[src/rtl/wav_frame_reader.sv]
// wav_frame_reader: streams overlapping frames of samples out of a sample BRAM.
// Optional pre-emphasis filter is built only when WAV_READER_PREEMPH_EN is defined.
module wav_frame_reader #(
  parameter int DWIDTH    = 30,
  parameter int AWIDTH    = 9,
  parameter int WORDS     = 400,
  parameter int FRAME_LEN = 200,
  parameter int HOP       = 80
) (
  input  logic              clk,
  input  logic              rst,
  input  logic              start,
  output logic              busy,
  output logic              done,
  output logic [AWIDTH-1:0] bram_addr,
  output logic              bram_write,
  input  logic [DWIDTH-1:0] bram_rdata,
  output logic [DWIDTH-1:0] out_data,
  output logic              out_valid,
  input  logic              out_ready,
  output logic              out_first,
  output logic              out_last,
  output logic [7:0]        frame_idx
);

  localparam int NF    = (WORDS - FRAME_LEN) / HOP + 1;
  localparam int DEPTH = 4;

  localparam logic [AWIDTH-1:0] LAST_OFF = AWIDTH'(FRAME_LEN - 1);
  localparam logic [AWIDTH-1:0] HOP_A    = AWIDTH'(HOP);
  localparam logic [AWIDTH-1:0] ONE_A    = AWIDTH'(1);
  localparam logic [7:0]        LAST_F   = 8'(NF - 1);

  typedef enum logic [1:0] {
    S_IDLE,
    S_RUN,
    S_DRAIN,
    S_DONE
  } state_t;

  state_t state_q, state_d;

  logic [AWIDTH-1:0] addr_q, addr_d;
  logic [AWIDTH-1:0] fstart_q, fstart_d;
  logic [AWIDTH-1:0] off_q, off_d;
  logic [7:0]        fcnt_q, fcnt_d;

  logic [AWIDTH-1:0] bram_addr_q;
  logic              av_q, a_first_q, a_last_q;
  logic [7:0]        a_fidx_q;
  logic              dv_q, d_first_q, d_last_q;
  logic [7:0]        d_fidx_q;

  logic [DWIDTH-1:0] b_data_q [DEPTH];
  logic              b_first_q [DEPTH];
  logic              b_last_q [DEPTH];
  logic [7:0]        b_fidx_q [DEPTH];
  logic [1:0]        wr_q, rd_q;
  logic [2:0]        cnt_q;

  logic              vld, pop, can_go, credit_ok, issue;
  logic              at_lo, at_lf, issue_last;
  logic [3:0]        occ;
  logic [DWIDTH-1:0] push_data;

  assign vld        = (cnt_q != 3'd0);
  assign pop        = vld && out_ready;
  // Data already buffered or in flight must fit once this read lands.
  assign occ        = {1'b0, cnt_q} + {3'b0, av_q} + {3'b0, dv_q};
  assign credit_ok  = occ < (4'(DEPTH) + {3'b0, pop});
  assign can_go     = (state_q == S_RUN) ||
                      ((state_q == S_IDLE) && start);
  assign issue      = can_go && credit_ok;
  assign at_lo      = (off_q == LAST_OFF);
  assign at_lf      = (fcnt_q == LAST_F);
  assign issue_last = issue && at_lo && at_lf;

  assign bram_addr  = bram_addr_q;
  assign bram_write = 1'b0;

  // State register.
  always_ff @(posedge clk) begin
    if (rst) state_q <= S_IDLE;
    else     state_q <= state_d;
  end

  // Next-state logic.
  always_comb begin
    state_d = state_q;
    unique case (state_q)
      S_IDLE:  if (start) state_d = issue_last ? S_DRAIN : S_RUN;
      S_RUN:   if (issue_last) state_d = S_DRAIN;
      S_DRAIN: if (!av_q && !dv_q && !vld) state_d = S_DONE;
      S_DONE:  state_d = S_IDLE;
      default: state_d = S_IDLE;
    endcase
  end

  // Status outputs decoded from the state register.
  always_comb begin
    busy = 1'b0;
    done = 1'b0;
    unique case (state_q)
      S_RUN, S_DRAIN: busy = 1'b1;
      S_DONE:         done = 1'b1;
      default:        ;
    endcase
  end

  // Address generator: ascending within a frame, jump to next frame start.
  always_comb begin
    addr_d   = addr_q;
    fstart_d = fstart_q;
    off_d    = off_q;
    fcnt_d   = fcnt_q;
    if (state_q == S_DONE) begin
      addr_d   = '0;
      fstart_d = '0;
      off_d    = '0;
      fcnt_d   = '0;
    end else if (issue) begin
      if (at_lo) begin
        fstart_d = fstart_q + HOP_A;
        addr_d   = fstart_q + HOP_A;
        off_d    = '0;
        fcnt_d   = fcnt_q + 8'd1;
      end else begin
        addr_d = addr_q + ONE_A;
        off_d  = off_q + ONE_A;
      end
    end
  end

  // Address generator registers.
  always_ff @(posedge clk) begin
    if (rst) begin
      addr_q   <= '0;
      fstart_q <= '0;
      off_q    <= '0;
      fcnt_q   <= '0;
    end else begin
      addr_q   <= addr_d;
      fstart_q <= fstart_d;
      off_q    <= off_d;
      fcnt_q   <= fcnt_d;
    end
  end

  // Read pipeline: address stage, then data-valid stage with frame tags.
  always_ff @(posedge clk) begin
    if (rst) begin
      bram_addr_q <= '0;
      av_q        <= 1'b0;
      a_first_q   <= 1'b0;
      a_last_q    <= 1'b0;
      a_fidx_q    <= '0;
      dv_q        <= 1'b0;
      d_first_q   <= 1'b0;
      d_last_q    <= 1'b0;
      d_fidx_q    <= '0;
    end else begin
      av_q <= issue;
      if (issue) begin
        bram_addr_q <= addr_q;
        a_first_q   <= (off_q == '0);
        a_last_q    <= at_lo;
        a_fidx_q    <= fcnt_q;
      end
      dv_q      <= av_q;
      d_first_q <= a_first_q;
      d_last_q  <= a_last_q;
      d_fidx_q  <= a_fidx_q;
    end
  end

`ifdef WAV_READER_PREEMPH_EN
  localparam logic signed [DWIDTH+1:0] Y_MAX =
    {3'b000, {(DWIDTH-1){1'b1}}};
  localparam logic signed [DWIDTH+1:0] Y_MIN =
    {3'b111, {(DWIDTH-1){1'b0}}};

  logic [DWIDTH-1:0]        hist_q;
  logic signed [DWIDTH+1:0] x_e, h_e, y_e;

  // y = x - h + h/32 with history cleared at each frame start, saturated.
  always_comb begin
    x_e = {{2{bram_rdata[DWIDTH-1]}}, bram_rdata};
    h_e = d_first_q ? '0 : {{2{hist_q[DWIDTH-1]}}, hist_q};
    y_e = x_e - h_e + (h_e >>> 5);
    if (y_e > Y_MAX)      push_data = Y_MAX[DWIDTH-1:0];
    else if (y_e < Y_MIN) push_data = Y_MIN[DWIDTH-1:0];
    else                  push_data = y_e[DWIDTH-1:0];
  end

  // History holds the previous raw sample entering the buffer.
  always_ff @(posedge clk) begin
    if (rst)       hist_q <= '0;
    else if (dv_q) hist_q <= bram_rdata;
  end
`else
  assign push_data = bram_rdata;
`endif

  // Skid buffer pointers and occupancy.
  always_ff @(posedge clk) begin
    if (rst) begin
      wr_q  <= '0;
      rd_q  <= '0;
      cnt_q <= '0;
    end else begin
      if (dv_q) wr_q <= wr_q + 2'd1;
      if (pop)  rd_q <= rd_q + 2'd1;
      cnt_q <= cnt_q + {2'b0, dv_q} - {2'b0, pop};
    end
  end

  // Skid buffer storage; content is only observed while counted valid.
  always_ff @(posedge clk) begin
    if (dv_q) begin
      b_data_q[wr_q]  <= push_data;
      b_first_q[wr_q] <= d_first_q;
      b_last_q[wr_q]  <= d_last_q;
      b_fidx_q[wr_q]  <= d_fidx_q;
    end
  end

  assign out_valid = vld;
  assign out_data  = vld ? b_data_q[rd_q] : '0;
  assign out_first = vld && b_first_q[rd_q];
  assign out_last  = vld && b_last_q[rd_q];
  assign frame_idx = vld ? b_fidx_q[rd_q] : 8'd0;

endmodule

[config.mk]
export PLATFORM = asap7
export DESIGN_NAME = wav_frame_reader
export DESIGN_NICKNAME = d
export VERILOG_FILES = /design/src/rtl/wav_frame_reader.sv
export SDC_FILE = /design/constraint.sdc
export NUM_CORES = 1
export LEC_CHECK = 0
export BUFFER_PORTS_ARGS = -buffer_cell BUFx4_ASAP7_75t_R
export CORE_UTILIZATION = 55
export CORNER = TC
export CTS_CLUSTER_DIAMETER = 30
export DETAILED_ROUTE_END_ITERATION = 10
export GPL_TIMING_DRIVEN = 0
export PLACE_DENSITY_LB_ADDON = 0.2
export SLEW_MARGIN = 0
export SYNTH_ARGS = -nofsm -noshare
export SYNTH_HDL_FRONTEND = slang
export SYNTH_SLANG_ARGS = --single-unit
[constraint.sdc]
# times in ps, capacitances in fF
create_clock -name clk -period 728 [get_ports clk]
set_input_delay 182 -clock clk [delete_from_list [all_inputs] [get_ports clk]]
set_output_delay 182 -clock clk [all_outputs]
set_load 1 [all_outputs]
## Yosys cells after proc, flatten, opt, wreduce, memory -nomap -nowiden

Memory sizes are Yosys's and may differ from the RTL's. A register that Yosys moved wholly into a read port is not among the register bits.
Index checks and enable logic that the tools add are counted.

| word-level totals | value |
|---|---|
| register bits after elaboration | 75 |
| RAM bits | 160 |
| bits of input ports | 34 |
| output and inout bits | 53 |
| memories | 4 |

Memory list:

| name | words | width | read ports | clocked after Yosys merged registers in | write ports | RTL line | RTL |
|---|---|---|---|---|---|---|---|
| b_data_q | 4 | 30 | 1 | 1 | 1 | 54 | `logic [DWIDTH-1:0] b_data_q [DEPTH];` |
| b_fidx_q | 4 | 8 | 1 | 1 | 1 | 57 | `logic [7:0] b_fidx_q [DEPTH];` |
| b_first_q | 4 | 1 | 1 | 1 | 1 | 55 | `logic b_first_q [DEPTH];` |
| b_last_q | 4 | 1 | 1 | 1 | 1 | 56 | `logic b_last_q [DEPTH];` |

| cells by class | value |
|---|---|
| add/sub/neg operators | 11 |
| magnitude comparators | 1 |
| equality and inequality tests | 8 |
| multiplexer cells | 21 |
| reductions and logical operators | 20 |

Operators by type and width:

| cell | count |
|---|---|
| 30-bit two-way mux | 1 |
| 2-bit two-way mux | 12 |
| 9-bit by 1-bit adder with 9-bit output, second input constant | 2 |
| 9-bit two-way mux | 2 |
| 9-bit by 7-bit adder with 9-bit output, second input constant | 1 |
| 9-bit by 8-bit equality test with 1-bit output, second input constant | 1 |
| 1-bit logical AND | 9 |
| 9-bit logical NOT | 1 |
| 8-bit by 1-bit adder with 8-bit output, second input constant | 1 |
| 8-bit by 2-bit equality test with 1-bit output, second input constant | 1 |
| 8-bit two-way mux | 1 |
| 2-bit case mux with 4 select lines | 1 |
| 2-bit != test, second input constant | 3 |
| 2-bit by 1-bit adder with 2-bit output, second input constant | 2 |
| 3-bit by 1-bit adder with 4-bit output | 1 |
| 3-bit by 1-bit adder with 4-bit output, first input constant | 1 |
| 4-bit by 1-bit adder with 4-bit output | 1 |
| 2-bit equality test, second input constant | 2 |
| 4-bit < comparator | 1 |
| 1-bit two-way mux | 4 |
| 2-bit OR reduction | 2 |
| 3-bit by 1-bit adder with 3-bit output | 1 |
| 1-bit logical NOT | 3 |
| 3-bit AND reduction | 1 |
| 6 further kinds | 6 |

## Longest topological paths before layout

| logic depth | value |
|---|---|
| depth after elaboration | 10 |
| gate-level depth with buffers | 8 |

## Worst setup path after synthesis

No wires, ideal clock.

| path | value |
|---|---|
| path kind | input-to-reg |
| start point | input port out_ready |
| end point | register cnt_q[2] |
| library setup time | 17.2 ps |
| data arrival time | 395.5 ps |
| required time | 710.8 ps |
| setup slack | 315.3 ps |
| stages on the path | 8 |
| path through | BUFx6f -> AND3x1 -> NOR2x1 -> OR2x4 -> FAx1 -> XNOR2x2 -> XNOR2x2 -> AND2x2 |

| on the way | value |
|---|---|
| cells in the longest elaborated chain, start to end | 2 |

Ends and longest elaborated chain:

| what | RTL line | RTL |
|---|---|---|
| from (decl) | 20 | `input logic out_ready,` |
| 1-bit logical AND | 67 | `assign pop = vld && out_ready;` |
| 3-bit by 1-bit subtractor with 3-bit output | 213 | `cnt_q <= cnt_q + {2'b0, dv_q} - {2'b0, pop};` |
| to (signal assigned) | 213 |  |
| to (decl) | 59 | `logic [2:0] cnt_q;` |

No other way between the ends.
A chain may end at the register's enable or synchronous reset.

==> metrics.md <==
| Metric | Value |
|---|---|
| CP required | `546 ps` |
| Final setup violation count | `0` |
| Worst-Margin Slew | `95.8 ps` |
| Full die area | `349 um2` |
| Area taken by multi-input logic gates | `73.2 um2` |
| Post-route cell area | `172 um2` |
| Worst r2r src | `cnt_q[1]` |
| Nature of the critical path startpoint | `register` |
| Total Routed Length | `2.92 mm` |
| Worst skew pair latency | `98 ps` |
| Via density | `7.19` |
| Switching power | `0.400 mW` |
| Leakage power | `167 nW` |
| Hold Path Stages | `1` |
| Site Rows | `61` |
| Bufs on Longest Clock Path | `3` |
| Most frequent cells in the layout | `233 x DFFHQNx1, 139 x AO21x1, 120 x INVx1` |
| Crit. End Element | `output pin` |
| Syn_nets | `1216` |
| Worst path top cell family by delay | `buffers and inverters` |
| Max Slew Vio Count | `0` |
| #FFs+latches synth | `233` |
| Die span in x | `18.7 um` |
| Pint | `1.02 mW` |
| Clk sinks | `233` |
| Largest net degree at the start of global routing | `14` |
| Number of cells on the critical path | `7` |
| PwrDens | `8270 nW/um2` |
| RSZ-0062 raised after global routing | `false` |
| Port buffer count | `83` |
| Worst-path clk slew | `15 ps` |
| Final worst-path cycle share | `75.4%` |
| Crit path arrival time | `367 ps` |
| Vias in the first global route | `9395` |
| Worst hold slack | `48.8 ps` |
| Area delta synth->final | `12.3%` |
| End of the worst hold path | `d_fidx_q[5]` |
| Logic pwr share | `34.9%` |
| First-pass DRT Iterations | `4` |
| CP max-delay cell | `DFFHQNx1` |
| GP Congestion | `0.538` |
| Seq/Total Area, Yosys | `44.4%` |
| DRT iter0 DRCs | `244` |
| DR WL M4 | `236 um` |
| R2r setup slk | `364 ps` |
| Post-synthesis cell type count | `39` |
| CP bufs+invs | `4` |
| Final-stage net count | `1329` |
| # hold bufs at CTS | `0` |
| Total power | `1.42 mW` |
| Hold Crit Class | `reg -> reg` |
| Peak VDD IR | `0.00461 V` |
| DRT antenna net count | `0` |
| Status | `finished clean` |
| Post-Synthesis Cells | `1181` |
| Relative slew slack | `70.1%` |
| Cell mode on critical path | `BUFx2` |
| Gates resized, CTS repair | `0` |
| Initial Utilization | `55.9%` |
| Core Region | `274 um2` |
| Root Driver | `BUFx4` |
| Post-CTS Setup Repair Bufs | `0` |
| Maxcap violations | `0` |
| Crit-path max cell delay | `49 ps` |
| Pre-CTS setup slack | `285 ps` |
| Num CTS Buffers | `28` |
| Max Clk Rate | `1820 MHz` |
| Post-synthesis cell area | `153 um2` |
| Setup_tns | `0 ps` |
| CTS tree | `built` |
| Reg power frac | `43.8%` |
| Antenna diodes | `0` |
| Die Span Y | `18.7 um` |
| Syn Area/Cell | `0.130 um2` |
| H-tree levels | `1` |
| WL/cell | `2.04 um` |
| Placement Cell Area | `165 um2` |
| YS warnings | `1` |
| Hold_sp | `a_fidx_q[5]` |
| Global-route wire length before repair | `4.60 mm` |
| Crit path cell chain | `BUFx2 > BUFx2 > BUFx2 > NAND2x1 > OA211x2 > OA21x2 > BUFx4` |
| Final WS setup | `179 ps` |
| Synth async-reset ratio | `0%` |
| Final min period | `549 ps` |
| M2 wire length | `1.16 mm` |
| Switching Fraction | `28.2%` |
| All-Layer GR Usage | `9.98%` |
| Worst-path maximum fanout | `10` |
| Final HPWL DP | `2.04 mm` |
| DR vias | `10.3k` |
| Sequential Area | `67.9 um2` |
| M3 routed WL | `1.44 mm` |
| Clock skew | `6.73 ps` |
| Crit path kind | `reg -> out` |
| GR Overflow Total | `0` |
| I/O Pins | `87` |
| DRC viols | `0` |
| Leading cell type in the layout, fill and taps excluded | `DFFHQNx1` |
| Prevailing post-synth register cell | `DFFHQNx1` |
| Share of cells above drive strength 1 | `39.2%` |
| Clk pwr share | `21.3%` |
| Worst Reg-to-Reg Cells | `8` |
| # fillers | `1459` |
| Fin. Hold Viols | `0` |
| R2R Path End | `cnt_q[2]` |
==> final cells by class <==
type | count | area share, %
inverter | 121 | 3.11
tie | 1 | 0.0255
buffer | 84 | 3.77
multi-input combinational | 742 | 42.6
tap | 122 | 2.07
sequential | 233 | 39.5
clock buffer | 46 | 3.95
timing repair buffer | 83 | 4.93
==> layer usage <==
layer | vias up | global-route usage [%] | part of all wire [%]
M7 | - | 0 | 0
M6 | 0 | 0 | 0
M5 | 0 | 2.03 | 3.0
M4 | 94 | 1.94 | 8.1
M3 | 508 | 21.0 | 49
M2 | 5543 | 23.5 | 40
M1 | 4144 | - | -
==> synthesized netlist by cell type (2+ instances only) <==
| library cell | count | area (um2) |
|---|---|---|
| DFFHQNx1 | 233 | 67.9 |
| AO21x1 | 139 | 12.2 |
| INVx1 | 120 | 5.25 |
| NAND2x1 | 110 | 9.62 |
| AND2x2 | 101 | 8.84 |
| OA211x2 | 94 | 11.0 |
| NOR2x1 | 79 | 6.91 |
| BUFx2 | 74 | 5.39 |
| OA21x2 | 65 | 6.63 |
| AOI21x1 | 27 | 3.15 |
| AND3x1 | 23 | 2.01 |
| OR3x1 | 23 | 2.01 |
| OAI21x1 | 10 | 1.17 |
| XOR2x2 | 9 | 1.44 |
| OA22x2 | 8 | 1.17 |
| OR4x1 | 8 | 0.816 |
| XNOR2x2 | 7 | 1.12 |
| BUFx3 | 6 | 0.525 |
| AND5x1 | 5 | 0.583 |
| OR5x1 | 5 | 0.583 |
| OR2x2 | 4 | 0.350 |
| AND3x2 | 3 | 0.306 |
| AND4x1 | 3 | 0.306 |
| BUFx6f | 3 | 0.437 |
| OA31x2 | 3 | 0.656 |
| OR4x2 | 3 | 0.350 |
| XNOR2x1 | 3 | 0.525 |
| NAND3x1 | 2 | 0.321 |
==> stage by stage <==
stage | cells | util, %
finish | 1432 | 62.7
global route | 1432 | 62.7
CTS | 1432 | 62.7
detailed placement | 1386 | 60.2
global placement | 1386 | 60.2
floorplan | 1181 | -
==> how the worst max path moves through the flow <==
stage,from,endpoint,slack [ps]
final,register,frame_idx[2],179
after CTS,register,frame_idx[0],179
after global placement,register,frame_idx[3],286
after floorplan,out_ready,cnt_q[2],315
after global routing,register,frame_idx[2],164
after detailed placement,register,frame_idx[0],285
==> flip-flops by register name, indices dropped and copies added (netlist names), 2 cells and up, named ones only <==
register and flops:
fstart_q 5, off_q 9, wr_q 2, b_data_q 120, rd_q 2, b_first_q 4, state_q 2, fcnt_q 8
b_fidx_q 32, addr_q 9, b_last_q 4, d_fidx_q 8, cnt_q 3, bram_addr 9, a_fidx_q 8
==> cell families (layout without fill, tap and decap cells) <==
| logic type | count (synthesis) | after routing | share of synthesized area (%) |
|---|---|---|---|
| AOI/OAI and AO/OA | 350 | 350 | 23.9 |
| xor gates and xnor gates | 19 | 19 | 2.02 |
| other | 1 | 1 | 0.0286 |
| adders and majority gates | 1 | 1 | 0.133 |
| and+or+nand+nor | 372 | 372 | 21.8 |
| buffers and inverters | 205 | 334 | 7.72 |
| DFF | 233 | 233 | 44.4 |
==> power by group through the flow <==
stage | combinational [mW] | sequential [mW] | clock (mW)
CTS | 0.498 | 0.623 | 0.305
detailed placement | 0.497 | 0.635 | 0
global placement | 0.492 | 0.634 | 0
floorplan | 0.376 | 0.629 | 0
finish | 0.496 | 0.622 | 0.302
global route | 0.519 | 0.627 | 0.316
(Power assumes the default switching activity.)
